$ cat src/rtl/mem_burst_slave_ctrl_pkg.sv
// Shared main-bus memory definitions (page map, payload size) plus burst-slave FSM
// states and the page-decode helper.
package mem_burst_slave_ctrl_pkg;

    localparam int unsigned DATAPAYLOADSIZE = 4;
    localparam int unsigned MEMPAGE1        = 2;
    localparam int unsigned MEMPAGE2        = 3;

    typedef enum logic [1:0] {
        IDLE     = 2'd0,
        WRITE    = 2'd1,
        RD_ISSUE = 2'd2,
        RD_DRAIN = 2'd3
    } burst_state_t;

    // True when page lies in the inclusive decoded range [lo, hi]
    function automatic logic page_in_range(input int unsigned page,
                                           input int unsigned lo,
                                           input int unsigned hi);
        return (page >= lo) && (page <= hi);
    endfunction

endpackage

$ cat src/rtl/mem_burst_slave_ctrl_if.sv
// Multiplexed address/data main-bus signals seen by a memory-side slave.
interface mem_burst_slave_ctrl_if #(
    parameter int unsigned BUSWIDTH = 16
) ();
    logic                AddrValid;
    logic                rw;
    logic [BUSWIDTH-1:0] AddrDataIn;
    logic [BUSWIDTH-1:0] AddrDataOut;
    logic                AddrDataOE;

    modport master (
        output AddrValid, rw, AddrDataIn,
        input  AddrDataOut, AddrDataOE
    );

    modport slave (
        input  AddrValid, rw, AddrDataIn,
        output AddrDataOut, AddrDataOE
    );
endinterface

$ cat src/rtl/mem_burst_slave_ctrl_rd_valid_pipe.sv
// Read-beat valid tracker: delays the array read strobe by the memory read latency
// so it lines up with valid array data on the bus.
module rd_valid_pipe #(
    parameter int unsigned RD_LAT = 1
) (
    input  logic clk,
    input  logic rst,
    input  logic issue,
    output logic valid
);
    generate
        if (RD_LAT == 0) begin : g_wire
            assign valid = issue;
        end else begin : g_pipe
            logic [RD_LAT-1:0] sr;

            always_ff @(posedge clk or posedge rst) begin
                if (rst) sr <= '0;
                else     sr <= RD_LAT'({sr, issue});
            end

            assign valid = sr[RD_LAT-1];
        end
    endgenerate
endmodule

$ cat src/rtl/mem_burst_slave_ctrl.sv
// Memory-side burst slave: decodes a page range on the main bus and runs fixed-length
// linear or wrapping read/write bursts against a synchronous memory array.
module mem_burst_slave_ctrl
    import mem_burst_slave_ctrl_pkg::*;
#(
    parameter  int unsigned BUSWIDTH = 16,
    parameter  int unsigned PAGEBITS = 4,
    parameter  int unsigned PAGE_LO  = MEMPAGE1,
    parameter  int unsigned PAGE_HI  = MEMPAGE1,
    parameter  int unsigned BURST    = DATAPAYLOADSIZE,
    parameter  int unsigned RD_LAT   = 1,
    parameter  int unsigned WRAP     = 0,
    localparam int unsigned OFFW     = BUSWIDTH - PAGEBITS,
    localparam int unsigned NPG      = PAGE_HI - PAGE_LO + 1,
    localparam int unsigned MEM_AW   = OFFW + $clog2(NPG)
) (
    input  logic                 clk,
    input  logic                 resetH,
    mem_burst_slave_ctrl_if.slave bus,
    output logic [MEM_AW-1:0]    memAddr,
    output logic                 memRdEn,
    output logic                 memWrEn,
    output logic [BUSWIDTH-1:0]  memDataIn,
    input  logic [BUSWIDTH-1:0]  memDataOut,
    output logic                 busy,
    output logic                 protErr
);
    localparam int unsigned   CNTW  = $clog2(BURST) + 1;
    localparam logic [OFFW-1:0] WMASK = OFFW'(BURST - 1);

    burst_state_t        state, state_nx;
    logic [PAGEBITS-1:0] page_q;
    logic [OFFW-1:0]     off_q;
    logic [OFFW-1:0]     off_inc;
    logic [OFFW-1:0]     off_nx;
    logic [CNTW-1:0]     cnt_q;
    logic [1:0]          drain_q;
    logic                last_beat;
    logic                hit;
    logic                rd_oe;
    logic [PAGEBITS-1:0] page_in;

    assign page_in   = bus.AddrDataIn[BUSWIDTH-1 -: PAGEBITS];
    assign hit       = bus.AddrValid && page_in_range(32'(page_in), PAGE_LO, PAGE_HI);
    assign last_beat = (cnt_q == CNTW'(1));

    // Linear mode rolls over the whole page; wrap mode only advances the in-burst bits
    assign off_inc = off_q + OFFW'(1);
    assign off_nx  = (WRAP != 0) ? ((off_q & ~WMASK) | (off_inc & WMASK)) : off_inc;

    always_ff @(posedge clk or posedge resetH) begin
        if (resetH) state <= IDLE;
        else        state <= state_nx;
    end

    always_comb begin
        state_nx = state;
        memWrEn  = 1'b0;
        memRdEn  = 1'b0;
        busy     = 1'b1;
        case (state)
            IDLE: begin
                busy = 1'b0;
                if (hit) state_nx = bus.rw ? RD_ISSUE : WRITE;
            end
            WRITE: begin
                memWrEn = 1'b1;
                if (last_beat) state_nx = IDLE;
            end
            RD_ISSUE: begin
                memRdEn = 1'b1;
                if (last_beat) state_nx = (RD_LAT == 0) ? IDLE : RD_DRAIN;
            end
            RD_DRAIN: begin
                if (drain_q == 2'd1) state_nx = IDLE;
            end
            default: state_nx = IDLE;
        endcase
    end

    always_ff @(posedge clk or posedge resetH) begin
        if (resetH) begin
            page_q  <= '0;
            off_q   <= '0;
            cnt_q   <= '0;
            drain_q <= '0;
        end else begin
            case (state)
                IDLE: begin
                    if (hit) begin
                        page_q <= page_in;
                        off_q  <= bus.AddrDataIn[OFFW-1:0];
                        cnt_q  <= CNTW'(BURST);
                    end
                end
                WRITE, RD_ISSUE: begin
                    off_q <= off_nx;
                    cnt_q <= cnt_q - CNTW'(1);
                    if (last_beat) drain_q <= 2'(RD_LAT);
                end
                RD_DRAIN: drain_q <= drain_q - 2'd1;
                default: ;
            endcase
        end
    end

    // Array address is the page index relative to PAGE_LO above the latched offset
    assign memAddr   = (memWrEn || memRdEn)
                     ? MEM_AW'({PAGEBITS'(32'(page_q) - PAGE_LO), off_q})
                     : '0;
    assign memDataIn = memWrEn ? bus.AddrDataIn : '0;
    assign protErr   = bus.AddrValid && (state != IDLE);

    rd_valid_pipe #(
        .RD_LAT (RD_LAT)
    ) u_rd_valid_pipe (
        .clk   (clk),
        .rst   (resetH),
        .issue (memRdEn),
        .valid (rd_oe)
    );

    assign bus.AddrDataOE  = rd_oe;
    assign bus.AddrDataOut = rd_oe ? memDataOut : '0;

endmodule

$ cat src/flat_wrapper.sv
// flat-port wrapper written by rule: the top's interface ports become plain ports
module mem_burst_slave_ctrl_flat import mem_burst_slave_ctrl_pkg::*;
#(
    parameter  int unsigned BUSWIDTH = 16,
    parameter  int unsigned PAGEBITS = 4,
    parameter  int unsigned PAGE_LO  = MEMPAGE1,
    parameter  int unsigned PAGE_HI  = MEMPAGE1,
    parameter  int unsigned BURST    = DATAPAYLOADSIZE,
    parameter  int unsigned RD_LAT   = 1,
    parameter  int unsigned WRAP     = 0,
    localparam int unsigned OFFW     = BUSWIDTH - PAGEBITS,
    localparam int unsigned NPG      = PAGE_HI - PAGE_LO + 1,
    localparam int unsigned MEM_AW   = OFFW + $clog2(NPG)
)
  (clk, resetH, memAddr, memRdEn, memWrEn, memDataIn, memDataOut, busy, protErr, bus_AddrValid, bus_rw, bus_AddrDataIn, bus_AddrDataOut, bus_AddrDataOE);
  mem_burst_slave_ctrl_if #(.BUSWIDTH(BUSWIDTH)) bus_i ();
  input  logic clk;
  input  logic resetH;
  output logic [MEM_AW-1:0] memAddr;
  output logic memRdEn;
  output logic memWrEn;
  output logic [BUSWIDTH-1:0] memDataIn;
  input  logic [BUSWIDTH-1:0] memDataOut;
  output logic busy;
  output logic protErr;
  input wire logic [$bits(bus_i.AddrValid)-1:0] bus_AddrValid;
  input wire logic [$bits(bus_i.rw)-1:0] bus_rw;
  input wire logic [$bits(bus_i.AddrDataIn)-1:0] bus_AddrDataIn;
  output wire logic [$bits(bus_i.AddrDataOut)-1:0] bus_AddrDataOut;
  output wire logic [$bits(bus_i.AddrDataOE)-1:0] bus_AddrDataOE;
  assign bus_i.AddrValid = bus_AddrValid;
  assign bus_i.rw = bus_rw;
  assign bus_i.AddrDataIn = bus_AddrDataIn;
  assign bus_AddrDataOut = bus_i.AddrDataOut;
  assign bus_AddrDataOE = bus_i.AddrDataOE;
  mem_burst_slave_ctrl #(.BUSWIDTH(BUSWIDTH), .PAGEBITS(PAGEBITS), .PAGE_LO(PAGE_LO), .PAGE_HI(PAGE_HI), .BURST(BURST), .RD_LAT(RD_LAT), .WRAP(WRAP)) u_core (.clk(clk), .resetH(resetH), .bus(bus_i), .memAddr(memAddr), .memRdEn(memRdEn), .memWrEn(memWrEn), .memDataIn(memDataIn), .memDataOut(memDataOut), .busy(busy), .protErr(protErr));
endmodule
$ cat config.mk
export PLATFORM = ihp-sg13g2
export DESIGN_NAME = mem_burst_slave_ctrl_flat
export DESIGN_NICKNAME = d
export VERILOG_FILES = /design/src/rtl/mem_burst_slave_ctrl_pkg.sv /design/src/rtl/mem_burst_slave_ctrl_if.sv /design/src/rtl/mem_burst_slave_ctrl_rd_valid_pipe.sv /design/src/rtl/mem_burst_slave_ctrl.sv /design/src/flat_wrapper.sv
export SDC_FILE = /design/constraint.sdc
export NUM_CORES = 1
export LEC_CHECK = 0
export BUFFER_PORTS_ARGS = -buffer_cell sg13g2_buf_2
export CORE_MARGIN = 25
export CORE_UTILIZATION = 49
export DETAILED_ROUTE_END_ITERATION = 10
export HOLD_SLACK_MARGIN = 0.03
export PLACE_DENSITY = 0.82
export RECOVER_POWER = 50
export SLEW_MARGIN = 20
export SYNTH_ARGS = -nofsm -noshare
export SYNTH_HDL_FRONTEND = slang
export SYNTH_HIERARCHICAL = 1
export SYNTH_SLANG_ARGS = --single-unit
$ cat constraint.sdc
create_clock -name clk -period 1.3 [get_ports clk]
set_clock_uncertainty 0.05 [all_clocks]
set_input_delay 0.13 -clock clk [delete_from_list [all_inputs] [get_ports clk]]
set_output_delay 0.13 -clock clk [all_outputs]
set_load 0.03 [all_outputs]
==> results.md, run 1 <==
* Outcome: finished, final reports clean
* Core Util, Final at 67.95%
* Final WS setup at 0.09451 ns
* Worst hold path type: in2reg
* DIE WIDTH at 125.9 um
* Cells after Synth at 208
* Vias at 1823
* Headroom to the max-slew limit at 85.19%
* Ratio of cells with drive above 1 in the final layout at between 20% and 30%
* Yosys cell types at 32
* Die area at 15860 sq um
* Reg2reg path depth at 6
* Crit path max-delay family: compound AO/OA/AOI/OAI gates
* CP Max Fanout at 8
* Worst slack, placed at between 0.09 and 0.1 ns
* Hold_sp: bus_AddrDataIn[4]
* Yosys Warn Count at 5
* Total track usage at 6.932%
* Syn avg cell area at 13.58 sq um
* Largest net degree at the start of global routing at 9
* WHS Path Cells at 3
* Placed cell area at 3614 sq um
* CP most frequent cell: buf_1
* Syn-to-layout area delta at 30.19%
* IR drop worst, VDD at approximately 9.1 mV
* First-pass iteration count of the detailed router at 4
* I/O Pins at 85
* Worst skew pair latency at 0.19 ns
* Max-slew violations at 0
* Largest buffer count on any clock path at 2
* Area leader, netlist: dfrbpq_1
* Critical path type: reg2reg
* # rows at 19
* Power per Cell Area at about 1100 nW/um^2
* Max-cap violations at 0
* Tmin final at 1.205 ns
* Antenna violations before repair at 0
* WL final at 8.152 mm
* Number of global-route vias before repair at around 1700
* Hold Fails Final Rpt at 0
* Leak Pwr at 126.4 nW
* Fin crit share at around 90%
* Drt drc at 0
* Reg clk slew, reported paths at 0.04 ns
* # Taps at 0
* Final setup violating endpoints at 0
* TritonCTS clock tree: done
* WP buf/inv at 2
* DP HPWL at between 6 and 7 mm
* Critical-path cell list: xor2_1, buf_1, buf_1, nand3_1, o21ai_1, a22oi_1
* Routed vias/inst at a little under 6
* Seq cells post-synth at 20
* Crit Reg-Reg Startpoint: u_core/state[1]
* Power, Total at 0.003943 W
* RSZ-0062 raised after global routing: true
* Worst path required time at about 1.3 ns
* Core Area at 5412 sq um
* Clock Sinks at 20
* Arr. time, crit path at between 1 and 1.5 ns
* Starting density of the core at 52.20%
* CTS Buf Count at 5
* Area of the mapped netlist at about 2800 sq um
* Final setup TNS at 0 ns
* H-tree depth at 2
* Worst Setup SP: u_core/state[1]
* 1st-iter DRT viols at 143
* Chip Height at approximately 130 um
* Stages on the worst setup path at 6
* Finished Cell Area at 3678 sq um
* Slew @ Worst Pin at 0.3714 ns
* FMAX at 0.8295 GHz
* Nets@finish at 347
* Startpoint types: flip-flop
* First-pass GRT wire length at around 12 mm
* Max-fanout violation count at 0
* Register area share after synthesis at 34.69%
* Hold_buf cts at 0
* Routed Antenna Nets at 0
* PortBufs at 84
* GPL Wtd Cong at 0.6126
* WL per Instance at 26.38 um
* Slowest CP cell: dfrbpq_2
* Ranking of synthesized cells by area: dfrbpq_1 (35%), and2_1 (13%), o21ai_1 (4.2%), nor2_1 (3.9%), nor3_1 (3.9%)
* Setup crit end kind: flip-flop
* CTS Root Cell: buf_4
* Antenna diodes at 0
* Top-area cell type share of the netlist area at 34.69%
* CP peak stage delay at 0.24 ns
* Global route overflow at 0
* Syn Nets at about 240
-- metrics by stage --
| step | hold slack [ns] | std cells |
|---|---|---|
| finish | 0.06011 | 309 |
| global route | 0.05670 | 309 |
| global placement | 0.2473 | 301 |
| detailed placement | 0.2532 | 301 |
| floorplan | 0.1756 | 208 |
| CTS | 0.05315 | 309 |
-- power breakdown --
group,internal (W),switching (W)
sequential,0.00124,0.000227
clock,0.000141,0.000136
combinational,0.000817,0.00139
-- cells in the mapped netlist --
| master | number |
|---|---|
| a21o_1 | 3 |
| a21oi_1 | 11 |
| a221oi_1 | 6 |
| a22oi_1 | 9 |
| and2_1 | 41 |
| and3_1 | 2 |
| and4_1 | 2 |
| buf_1 | 2 |
| buf_2 | 6 |
| buf_8 | 2 |
| dfrbpq_1 | 20 |
| inv_1 | 10 |
| inv_2 | 3 |
| mux2_1 | 3 |
| nand2_1 | 10 |
| nand2b_1 | 3 |
| nand2b_2 | 2 |
| nand3_1 | 8 |
| nand4_1 | 3 |
| nor2_1 | 15 |
| nor2_2 | 1 |
| nor2b_1 | 3 |
| nor3_1 | 12 |
| nor4_1 | 4 |
| nor4_2 | 2 |
| o21ai_1 | 13 |
| or2_1 | 3 |
| or3_1 | 2 |
| or3_2 | 1 |
| or4_1 | 3 |
| xnor2_1 | 2 |
| xor2_1 | 1 |
-- layout make-up --
type / count / area (sq um)
Clock buffer: 5 / 72.58
Fill cell: 303 / 1735
Inverter: 13 / 74.39
Multi-Input combinational cell: 165 / 1653
Sequential cell: 20 / 983.4
Timing Repair Buffer: 106 / 894.5
-- path summary, 6_finish.rpt --
| path | slack (ns) | end |
|---|---|---|
| worst max-delay path | 0.09 | u_core/off_q[9] |
| worst min-delay path | 0.06 | u_core/off_q[4] |
| worst max register to register | 0.09 | u_core/off_q[9] |
| worst min register to register | 0.27 | u_core/drain_q[0] |
| max in group asynchronous | 0.71 | u_core/off_q[10] |
| min in group asynchronous | 0.09 | u_core/u_rd_valid_pipe/valid |
-- kinds of logic (layout without fill, tap and decap cells) --
logic type,after synthesis,in the layout,synth area share (%)
muxes,3,3,1.927
and+or+nand+nor,117,117,39.44
xor gates and xnor gates,3,3,1.542
buffers and inverters,23,124,6.809
AOI/OAI and AO/OA,42,42,15.60
DFF,20,20,34.69
-- per-layer routing --
| layer | track usage (%) | vias up | wire, um |
|---|---|---|---|
| Metal1 | - | 949 | - |
| Metal4 | 0 | 2 | 220 |
| Metal5 | 0 | - | 26 |
| Metal2 | 16.81 | 816 | 4079 |
| Metal3 | 11.50 | 56 | 3824 |
-- what timing repair did --
item | CTS | global route
setup buffers | 3 | 0
resized for setup | 0 | 2
setup endpoints to repair | 6 | 21
pin swaps | 2 | 1
cloned | 0 | 0
-- registers in the layout, indices dropped and copies added (netlist names) --
name	count
u_core/drain_q	2
u_core/cnt_q	3
u_core/state	2
u_core/off_q	12
u_core/u_rd_valid_pipe/valid	1
-- layout by cell type (no fill, tap or decap), drive strengths merged --
| cell type | synthesis | routed |
|---|---|---|
| inv | 13 | 13 |
| a21oi | 11 | 11 |
| nand4 | 3 | 3 |
| nand3 | 8 | 8 |
| nand2 | 10 | 10 |
| and4 | 2 | 2 |
| or4 | 3 | 3 |
| or3 | 3 | 3 |
| and2 | 41 | 41 |
| dfrbpq | 20 | 20 |
| mux2 | 3 | 3 |
| or2 | 3 | 3 |
| nor4 | 6 | 6 |
| nor3 | 12 | 12 |
| xor2 | 1 | 1 |
| a22oi | 9 | 9 |
| xnor2 | 2 | 2 |
| nor2 | 16 | 16 |
| and3 | 2 | 2 |
| buf | 10 | 111 |
| o21ai | 13 | 13 |
| a221oi | 6 | 6 |
| a21o | 3 | 3 |
| nand2b | 5 | 5 |
| nor2b | 3 | 3 |
-- worst min-delay path, stage by stage --
cell     delay, ns
buf_2         0.06
nand2_1       0.03
o21ai_1       0.04
No activity file was read; power rests on OpenSTA's default activity.
==> run 2: changes to the inputs <==
CORE_UTILIZATION = 44   (was 49)
PLACE_DENSITY = 0.78   (was 0.82)
clock period = 1.1 ns   (was 1.3 ns; I/O delays follow)
==> run 2 against run 1 <==
Against the previous run:
- die area grew 6.8%
- hold slack lost 0.0016 ns
- total power grew 46%
- critical path depth grew 1
- flip-flop and latch count is the same
- critical endpoint is now u_core/off_q[10]
- largest power group unchanged
- clock power grew 21%
- design area grew 21%
- the flow now finishes with violations (negative setup slack)
==> results.md, run 2 (synthesis gave the netlist of run 1 again) <==
* Outcome: complete, but fails checks
* WL per Instance at 28.01 um (+6.2%)
* Chip Height at 130.1 um (+3.3%)
* TritonCTS clock tree: done
* Final setup violating endpoints at 22 (+22)
* Critical path type: reg2reg
* Largest net degree at the start of global routing at 9 (unchanged)
* IR drop worst, VDD at 12.98 mV (+43%)
* FMAX at 0.8438 GHz (+1.7%)
* # Taps at 0 (unchanged)
* WP buf/inv at 4 (+2)
* Ratio of cells with drive above 1 in the final layout at 36.21% (+9.0 points)
* Number of flip-flops in the largest register at 12 (unchanged)
* Leak Pwr at 141.1 nW (+12%)
* Crit path max-delay family: buffers and inverters
* Headroom to the max-slew limit at 90.20% (+5.0 points)
* Drt drc at 0 (unchanged)
* Commonest cells after routing, fill and taps aside: buf_2 (67), buf_1 (49), and2_1 (35), buf_8 (26), dfrbpq_1 (17)
* First-pass GRT wire length at 13.78 mm (+13%)
* Final WS setup at -0.08510 ns (-0.1796 ns)
* Metal3 wire length at 4.335 mm (+13%)
* 1st-iter DRT viols at 148 (+3.5%)
* Max-slew violations at 0 (unchanged)
* Number of global-route vias before repair at 1948 (+13%)
* Starting density of the core at 46.90% (-5.3 points)
* DIE WIDTH at 130.1 um (+3.3%)
* DP HPWL at 7.193 mm (+6.0%)
* Failing checks: negative setup slack
* First-pass iteration count of the detailed router at 4 (unchanged)
* Total track usage at 7.183% (+0.25 points)
* Worst skew pair latency at 0.19 ns (about the same)
* H-tree depth at 2 (unchanged)
* CTS Buf Count at 5 (unchanged)
* Syn-to-layout area delta at 58.06%
* Largest buffer count on any clock path at 2 (unchanged)
* Fill cell count at 272 (-10%)
* Antenna violations before repair at 0 (unchanged)
* Nets@finish at 386 (+11%)
* RSZ-0062 raised after global routing: true
* PortBufs at 84 (unchanged)
* Hold slack at 0.05846 ns (-0.001649 ns)
* WL final at 9.747 mm (+20%)
* Largest regs: u_core/off_q x12, u_core/cnt_q x3
* Most flops, register: u_core/off_q
* GPL Wtd Cong at 0.5911 (-3.5%)
* # rows at 20 (+1)
* Metal2 WL at 4.503 mm (+10%)
* Hold Fails Final Rpt at 0 (unchanged)
* Most common library cell in the layout ignoring fill and taps: buf_2
* Startpoint types: flip-flop
* Antenna diodes at 0 (unchanged)
* Fin crit share at 107.7% (+15 points)
* Core Area at 6024 sq um (+11%)
* Max-cap violations at 0 (unchanged)
* Routed vias/inst at 6.109 (+3.6%)
* Slew @ Worst Pin at 0.2458 ns (-0.1256 ns)
* Clock Sinks at 20 (unchanged)
* Slowest CP cell: nor4_1
* Global route overflow at 0 (unchanged)
* Total area of sequential cells at 985.2 sq um (+0.18%)
* CP most frequent cell: buf_1
* Setup crit end kind: flip-flop
* Core Util, Final at 74.13% (+6.2 points)
* Worst path required time at 1.11 ns (-0.20 ns)
* Tmin final at 1.185 ns (-0.02038 ns)
* Worst hold path type: in2reg
* Metal4 WL at 906 um (+310%)
* Routed Antenna Nets at 0 (unchanged)
* Reg clk slew, reported paths at 0.04 ns (about the same)
* Top Layer Used: Metal5
* CTS Root Cell: buf_4
* Arr. time, crit path at 1.19 ns (-0.03 ns)
* I/O Pins at 85 (unchanged)
* CP Max Fanout at 5 (-3)
* Final std cells w/o fill at 348 (+13%)
* CP peak stage delay at 0.25 ns (about the same)
* Power per Cell Area at 1293 nW/um^2 (+21%)
* Max-fanout violation count at 0 (unchanged)
* Die area at 16930 sq um (+6.8%)
* Vias at 2126 (+17%)
* Placed cells at 317 (+5.3%)
* Critical-path cell list: buf_8, inv_8, buf_1, buf_1, nor4_1, o21ai_1, a221oi_1
* Flop-to-flop setup slack at -0.09 ns (-0.18 ns)
* Multi-input combinational cell area at 1700 sq um (+2.9%)
==> run 2: cell count changes in the layout (fill, tap and decap cells not counted), moves of 2 or more <==
cell,before,now
and2_1,41,35
buf_8,0,26
buf_1,37,49
and2_2,0,6
buf_2,69,67
nor3_2,0,2
nor2_1,15,12
buf_4,5,7
nor2_2,1,4
nor3_1,12,10
==> run 2: repair_timing <==
action                                 CTS  global route
hold buffers                             1             0
setup buffers                            9            16
gates resized for setup                 58            26
pin swaps                               14            10
setup endpoints to repair               30            53
endpoints found under the hold margin    1             0
==> run 2: power breakdown <==
group | total [W] | switching (W) | internal [W]
combinational | 0.00375 | 0.00199 | 0.00176
clock | 0.000334 | 0.000167 | 0.000167
sequential | 0.00169 | 0.000225 | 0.00146
total | 0.00577 | 0.00238 | 0.00339
==> run 2: path summary, 6_finish.rpt <==
check	end	startpoint	cells after the start
setup / recovery	u_core/off_q[10]	u_core/state[0]	7
hold / removal	u_core/state[1]	bus_rw	3
setup reg to reg	u_core/off_q[10]	u_core/state[0]	7
hold reg to reg	u_core/off_q[10]	u_core/off_q[10]	1
max in group asynchronous	u_core/cnt_q[2]	resetH	3
min in group asynchronous	u_core/u_rd_valid_pipe/valid	resetH	2
==> run 2: area by class of cell <==
| cell class | count | share of cell area [%] |
|---|---|---|
| clock buffer | 5 | 1.625 |
| sequential | 20 | 22.06 |
| timing repair buffer | 145 | 36.33 |
| inverter | 13 | 1.910 |
| multi-input combinational | 165 | 38.07 |
==> run 2: worst min-delay path: stages <==
cell	delay (ns)
buf_2	0.06
nand2_1	0.04
a22oi_1	0.05
==> run 2: metrics by stage <==
stage	total power, W	setup WS (ns)	instance area, sq um	TNS, ns
after CTS	0.005431	-0.04217	4260	-0.4172
after global placement	0.004400	0.02478	3739	0
after global routing	0.006107	-0.1814	4465	-2.367
final	0.005772	-0.08510	4465	-0.4912
after detailed placement	0.004443	0.01575	3739	0
after floorplan	0.003474	0.003580	2829	0
==> run 2: routing by layer <==
metal / vias up / track usage, %
Metal1: 1030 / -
Metal2: 958 / 17.17
Metal3: 136 / 12.08
Metal4: 2 / 0.02646
Metal5: - / 0
==> run 3: changes to the inputs <==
--- a/constraint.sdc
+++ b/constraint.sdc
@@ -4,2 +4,2 @@
 set_output_delay 0.11 -clock clk [all_outputs]
-set_load 0.03 [all_outputs]
+set_load 0.05 [all_outputs]
==> run 3 against run 2 <==
Against the previous run:
- the run still ends with negative setup slack unresolved
- count of clock-buffer cells in the layout is the same
- critical path depth is the same
- clock power is essentially flat
- design area grew 6.3%
- total power grew 17%
- register-to-register slack is essentially flat
- core utilization grew 4.7 points
- cell count grew 2.3%
- sequential share of layout area shrank 1.4 points
- sequential power is essentially flat
- highest routed layer unchanged
==> results.md, run 3 (synthesis gave the netlist of run 1 again) <==
* CP Max Fanout at 6 (+1)
* Setup crit end kind: flip-flop
* 1st-iter DRT viols at 217 (+47%)
* First-pass GRT wire length at 14.68 mm (+6.5%)
* PortBufs at 84 (unchanged)
* Startpoint types: flip-flop
* Max-cap violations at 0 (unchanged)
* Power, Total at 0.006736 W (+17%)
* Slowest CP cell: or4_1
* IR drop worst, VDD at 15.58 mV (+20%)
* Largest buffer count on any clock path at 2 (unchanged)
* Commonest cells after routing, fill and taps aside: buf_2 (65), buf_1 (48), buf_8 (38), and2_1 (26), dfrbpq_1 (18)
* Critical-path cell list: buf_2, buf_1, and2_1, or4_1, buf_1, nand2_2, a22oi_1
* Fin crit share at 108.8% (+1.1 points)
* Global route overflow at 0 (unchanged)
* Nets@finish at 394 (+2.1%)
* Tmin final at 1.197 ns (+0.01207 ns)
* Leak Pwr at 132.3 nW (-6.3%)
* Hold Fails Final Rpt at 0 (unchanged)
* Largest net degree at the start of global routing at 9 (unchanged)
* Max-slew violations at 0 (unchanged)
* Starting density of the core at 46.90% (unchanged)
* Number of flip-flops in the largest register at 12 (unchanged)
* Die area at 16930 sq um (unchanged)
* GPL Wtd Cong at 0.5864 (-0.80%)
* Antenna violations before repair at 0 (unchanged)
* Syn-to-layout area delta at 68.08%
* Clock Sinks at 20 (unchanged)
* First-pass iteration count of the detailed router at 4 (unchanged)
* Drt drc at 0 (unchanged)
* TritonCTS clock tree: done
* Crit path max-delay family: simple AND/OR/NAND/NOR gates
* Final WS setup at -0.09717 ns (-0.01207 ns)
* Worst path required time at 1.11 ns (about the same)
* Ratio of cells with drive above 1 in the final layout at 42.42% (+6.2 points)
* H-tree depth at 2 (unchanged)
* I/O Pins at 85 (unchanged)
* Most flops, register: u_core/off_q
* CTS Root Cell: buf_4
* CTS Buf Count at 5 (unchanged)
* Worst skew pair latency at 0.19 ns (about the same)
* CP most frequent cell: buf_1
* Worst slack, placed at -0.004765 ns (-0.02051 ns)
* Hold_buf cts at 0 (-1)
* Failing checks: negative setup slack
* Routed Antenna Nets at 0 (unchanged)
* Headroom to the max-slew limit at 90.24% (about the same)
* Reg clk slew, reported paths at 0.04 ns (about the same)
* Core Area at 6024 sq um (unchanged)
* DIE WIDTH at 130.1 um (unchanged)
* Power per Cell Area at 1419 nW/um^2 (+9.7%)
* Number of global-route vias before repair at 2092 (+7.4%)
* Outcome: complete, but fails checks
* # Taps at 0 (unchanged)
* WHS Path Cells at 3 (unchanged)
* Reg2reg path depth at 7 (unchanged)
* Largest regs: u_core/off_q x12, u_core/cnt_q x3
* Worst hold path type: in2reg
* CP peak stage delay at 0.28 ns (+0.03 ns)
* # rows at 20 (unchanged)
* Max-fanout violation count at 0 (unchanged)
* Antenna diodes at 0 (unchanged)
* Total track usage at 7.572% (+0.39 points)
* RSZ-0062 raised after global routing: true
* Chip Height at 130.1 um (unchanged)
* Most common library cell in the layout ignoring fill and taps: buf_2
* DP HPWL at 7.424 mm (+3.2%)
* FMAX at 0.8353 GHz (-1.0%)
* Final setup violating endpoints at 37 (+68%)
* WL per Instance at 28.77 um (+2.7%)
* Critical path type: reg2reg
* Final std cells w/o fill at 356 (+2.3%)
* WL final at 10.24 mm (+5.1%)
* Stages on the worst setup path at 7 (unchanged)
* WP buf/inv at 3 (-1)
* Placed cells at 320 (+0.95%)
* Slew @ Worst Pin at 0.2447 ns (-0.001054 ns)
* Arr. time, crit path at 1.21 ns (+0.02 ns)
* Routed vias/inst at 6.022 (-1.4%)
* Vias at 2144 (+0.85%)
[run 3: changes by cell type in the layout (fill, tap and decap cells not counted), moves of 2 or more]
| cell | before | now |
|---|---|---|
| buf_2 | 67 | 65 |
| buf_8 | 26 | 38 |
| and2_1 | 35 | 26 |
| and2_2 | 6 | 15 |
| nor2_1 | 12 | 7 |
| nor2_2 | 4 | 9 |
[run 3: power by group]
part / total (W) / internal (W) / switching (W)
registers: 0.00168 / 0.00146 / 0.000221
clock network: 0.000333 / 0.000167 / 0.000166
logic: 0.00472 / 0.00214 / 0.00258
[run 3: path summary, 6_finish.rpt]
kind | startpoint | to | slack, ns
worst max-delay path | u_core/state[1] | u_core/off_q[8] | -0.1
min in group asynchronous | resetH | u_core/u_rd_valid_pipe/valid | 0.08
worst max register to register | u_core/state[1] | u_core/off_q[8] | -0.1
max in group asynchronous | resetH | u_core/off_q[4] | 0.41
worst min register to register | u_core/drain_q[0] | u_core/drain_q[0] | 0.27
worst min-delay path | bus_AddrDataIn[4] | u_core/off_q[4] | 0.04
[run 3: what timing repair did]
action | CTS | global route
pin swaps | 6 | 23
setup endpoints to repair | 32 | 48
gates resized for setup | 52 | 48
setup buffers | 18 | 15
[run 3: per-layer routing]
layer / wire [um] / GRT usage, %
Metal5: 62 / 0
Metal3: 4556 / 12.63
Metal4: 693 / 0.5291
Metal2: 4930 / 17.72
[run 3: area by class of cell]
type | count | area (sq um)
Clock buffer | 5 | 72.58
Fill cell | 248 | 1276
Inverter | 13 | 79.83
Multi-Input combinational cell | 165 | 1749
Sequential cell | 20 | 983.4
Timing Repair Buffer | 153 | 1863
[run 3: worst register-to-register path, stage by stage, from the launching register on]
cell      delay [ns]
dfrbpq_2        0.21
buf_2           0.09
buf_1           0.07
and2_1          0.09
or4_1           0.28
buf_1           0.11
nand2_2         0.08
a22oi_1         0.10
[run 3: per-stage QoR]
| stage | TNS (ns) | hold slack, ns | utilization [%] | cell area, sq um |
|---|---|---|---|---|
| after detailed placement | -0.004765 | 0.2345 | 63.58 | 3830 |
| final | -1.622 | 0.04209 | 78.83 | 4748 |
| after floorplan | -0.02430 | 0.1556 | - | 2870 |
| after global placement | 0 | 0.2327 | 63.58 | 3830 |
| after CTS | -0.1967 | 0.03659 | 72.62 | 4375 |
| after global routing | -3.841 | 0.05105 | 78.83 | 4748 |
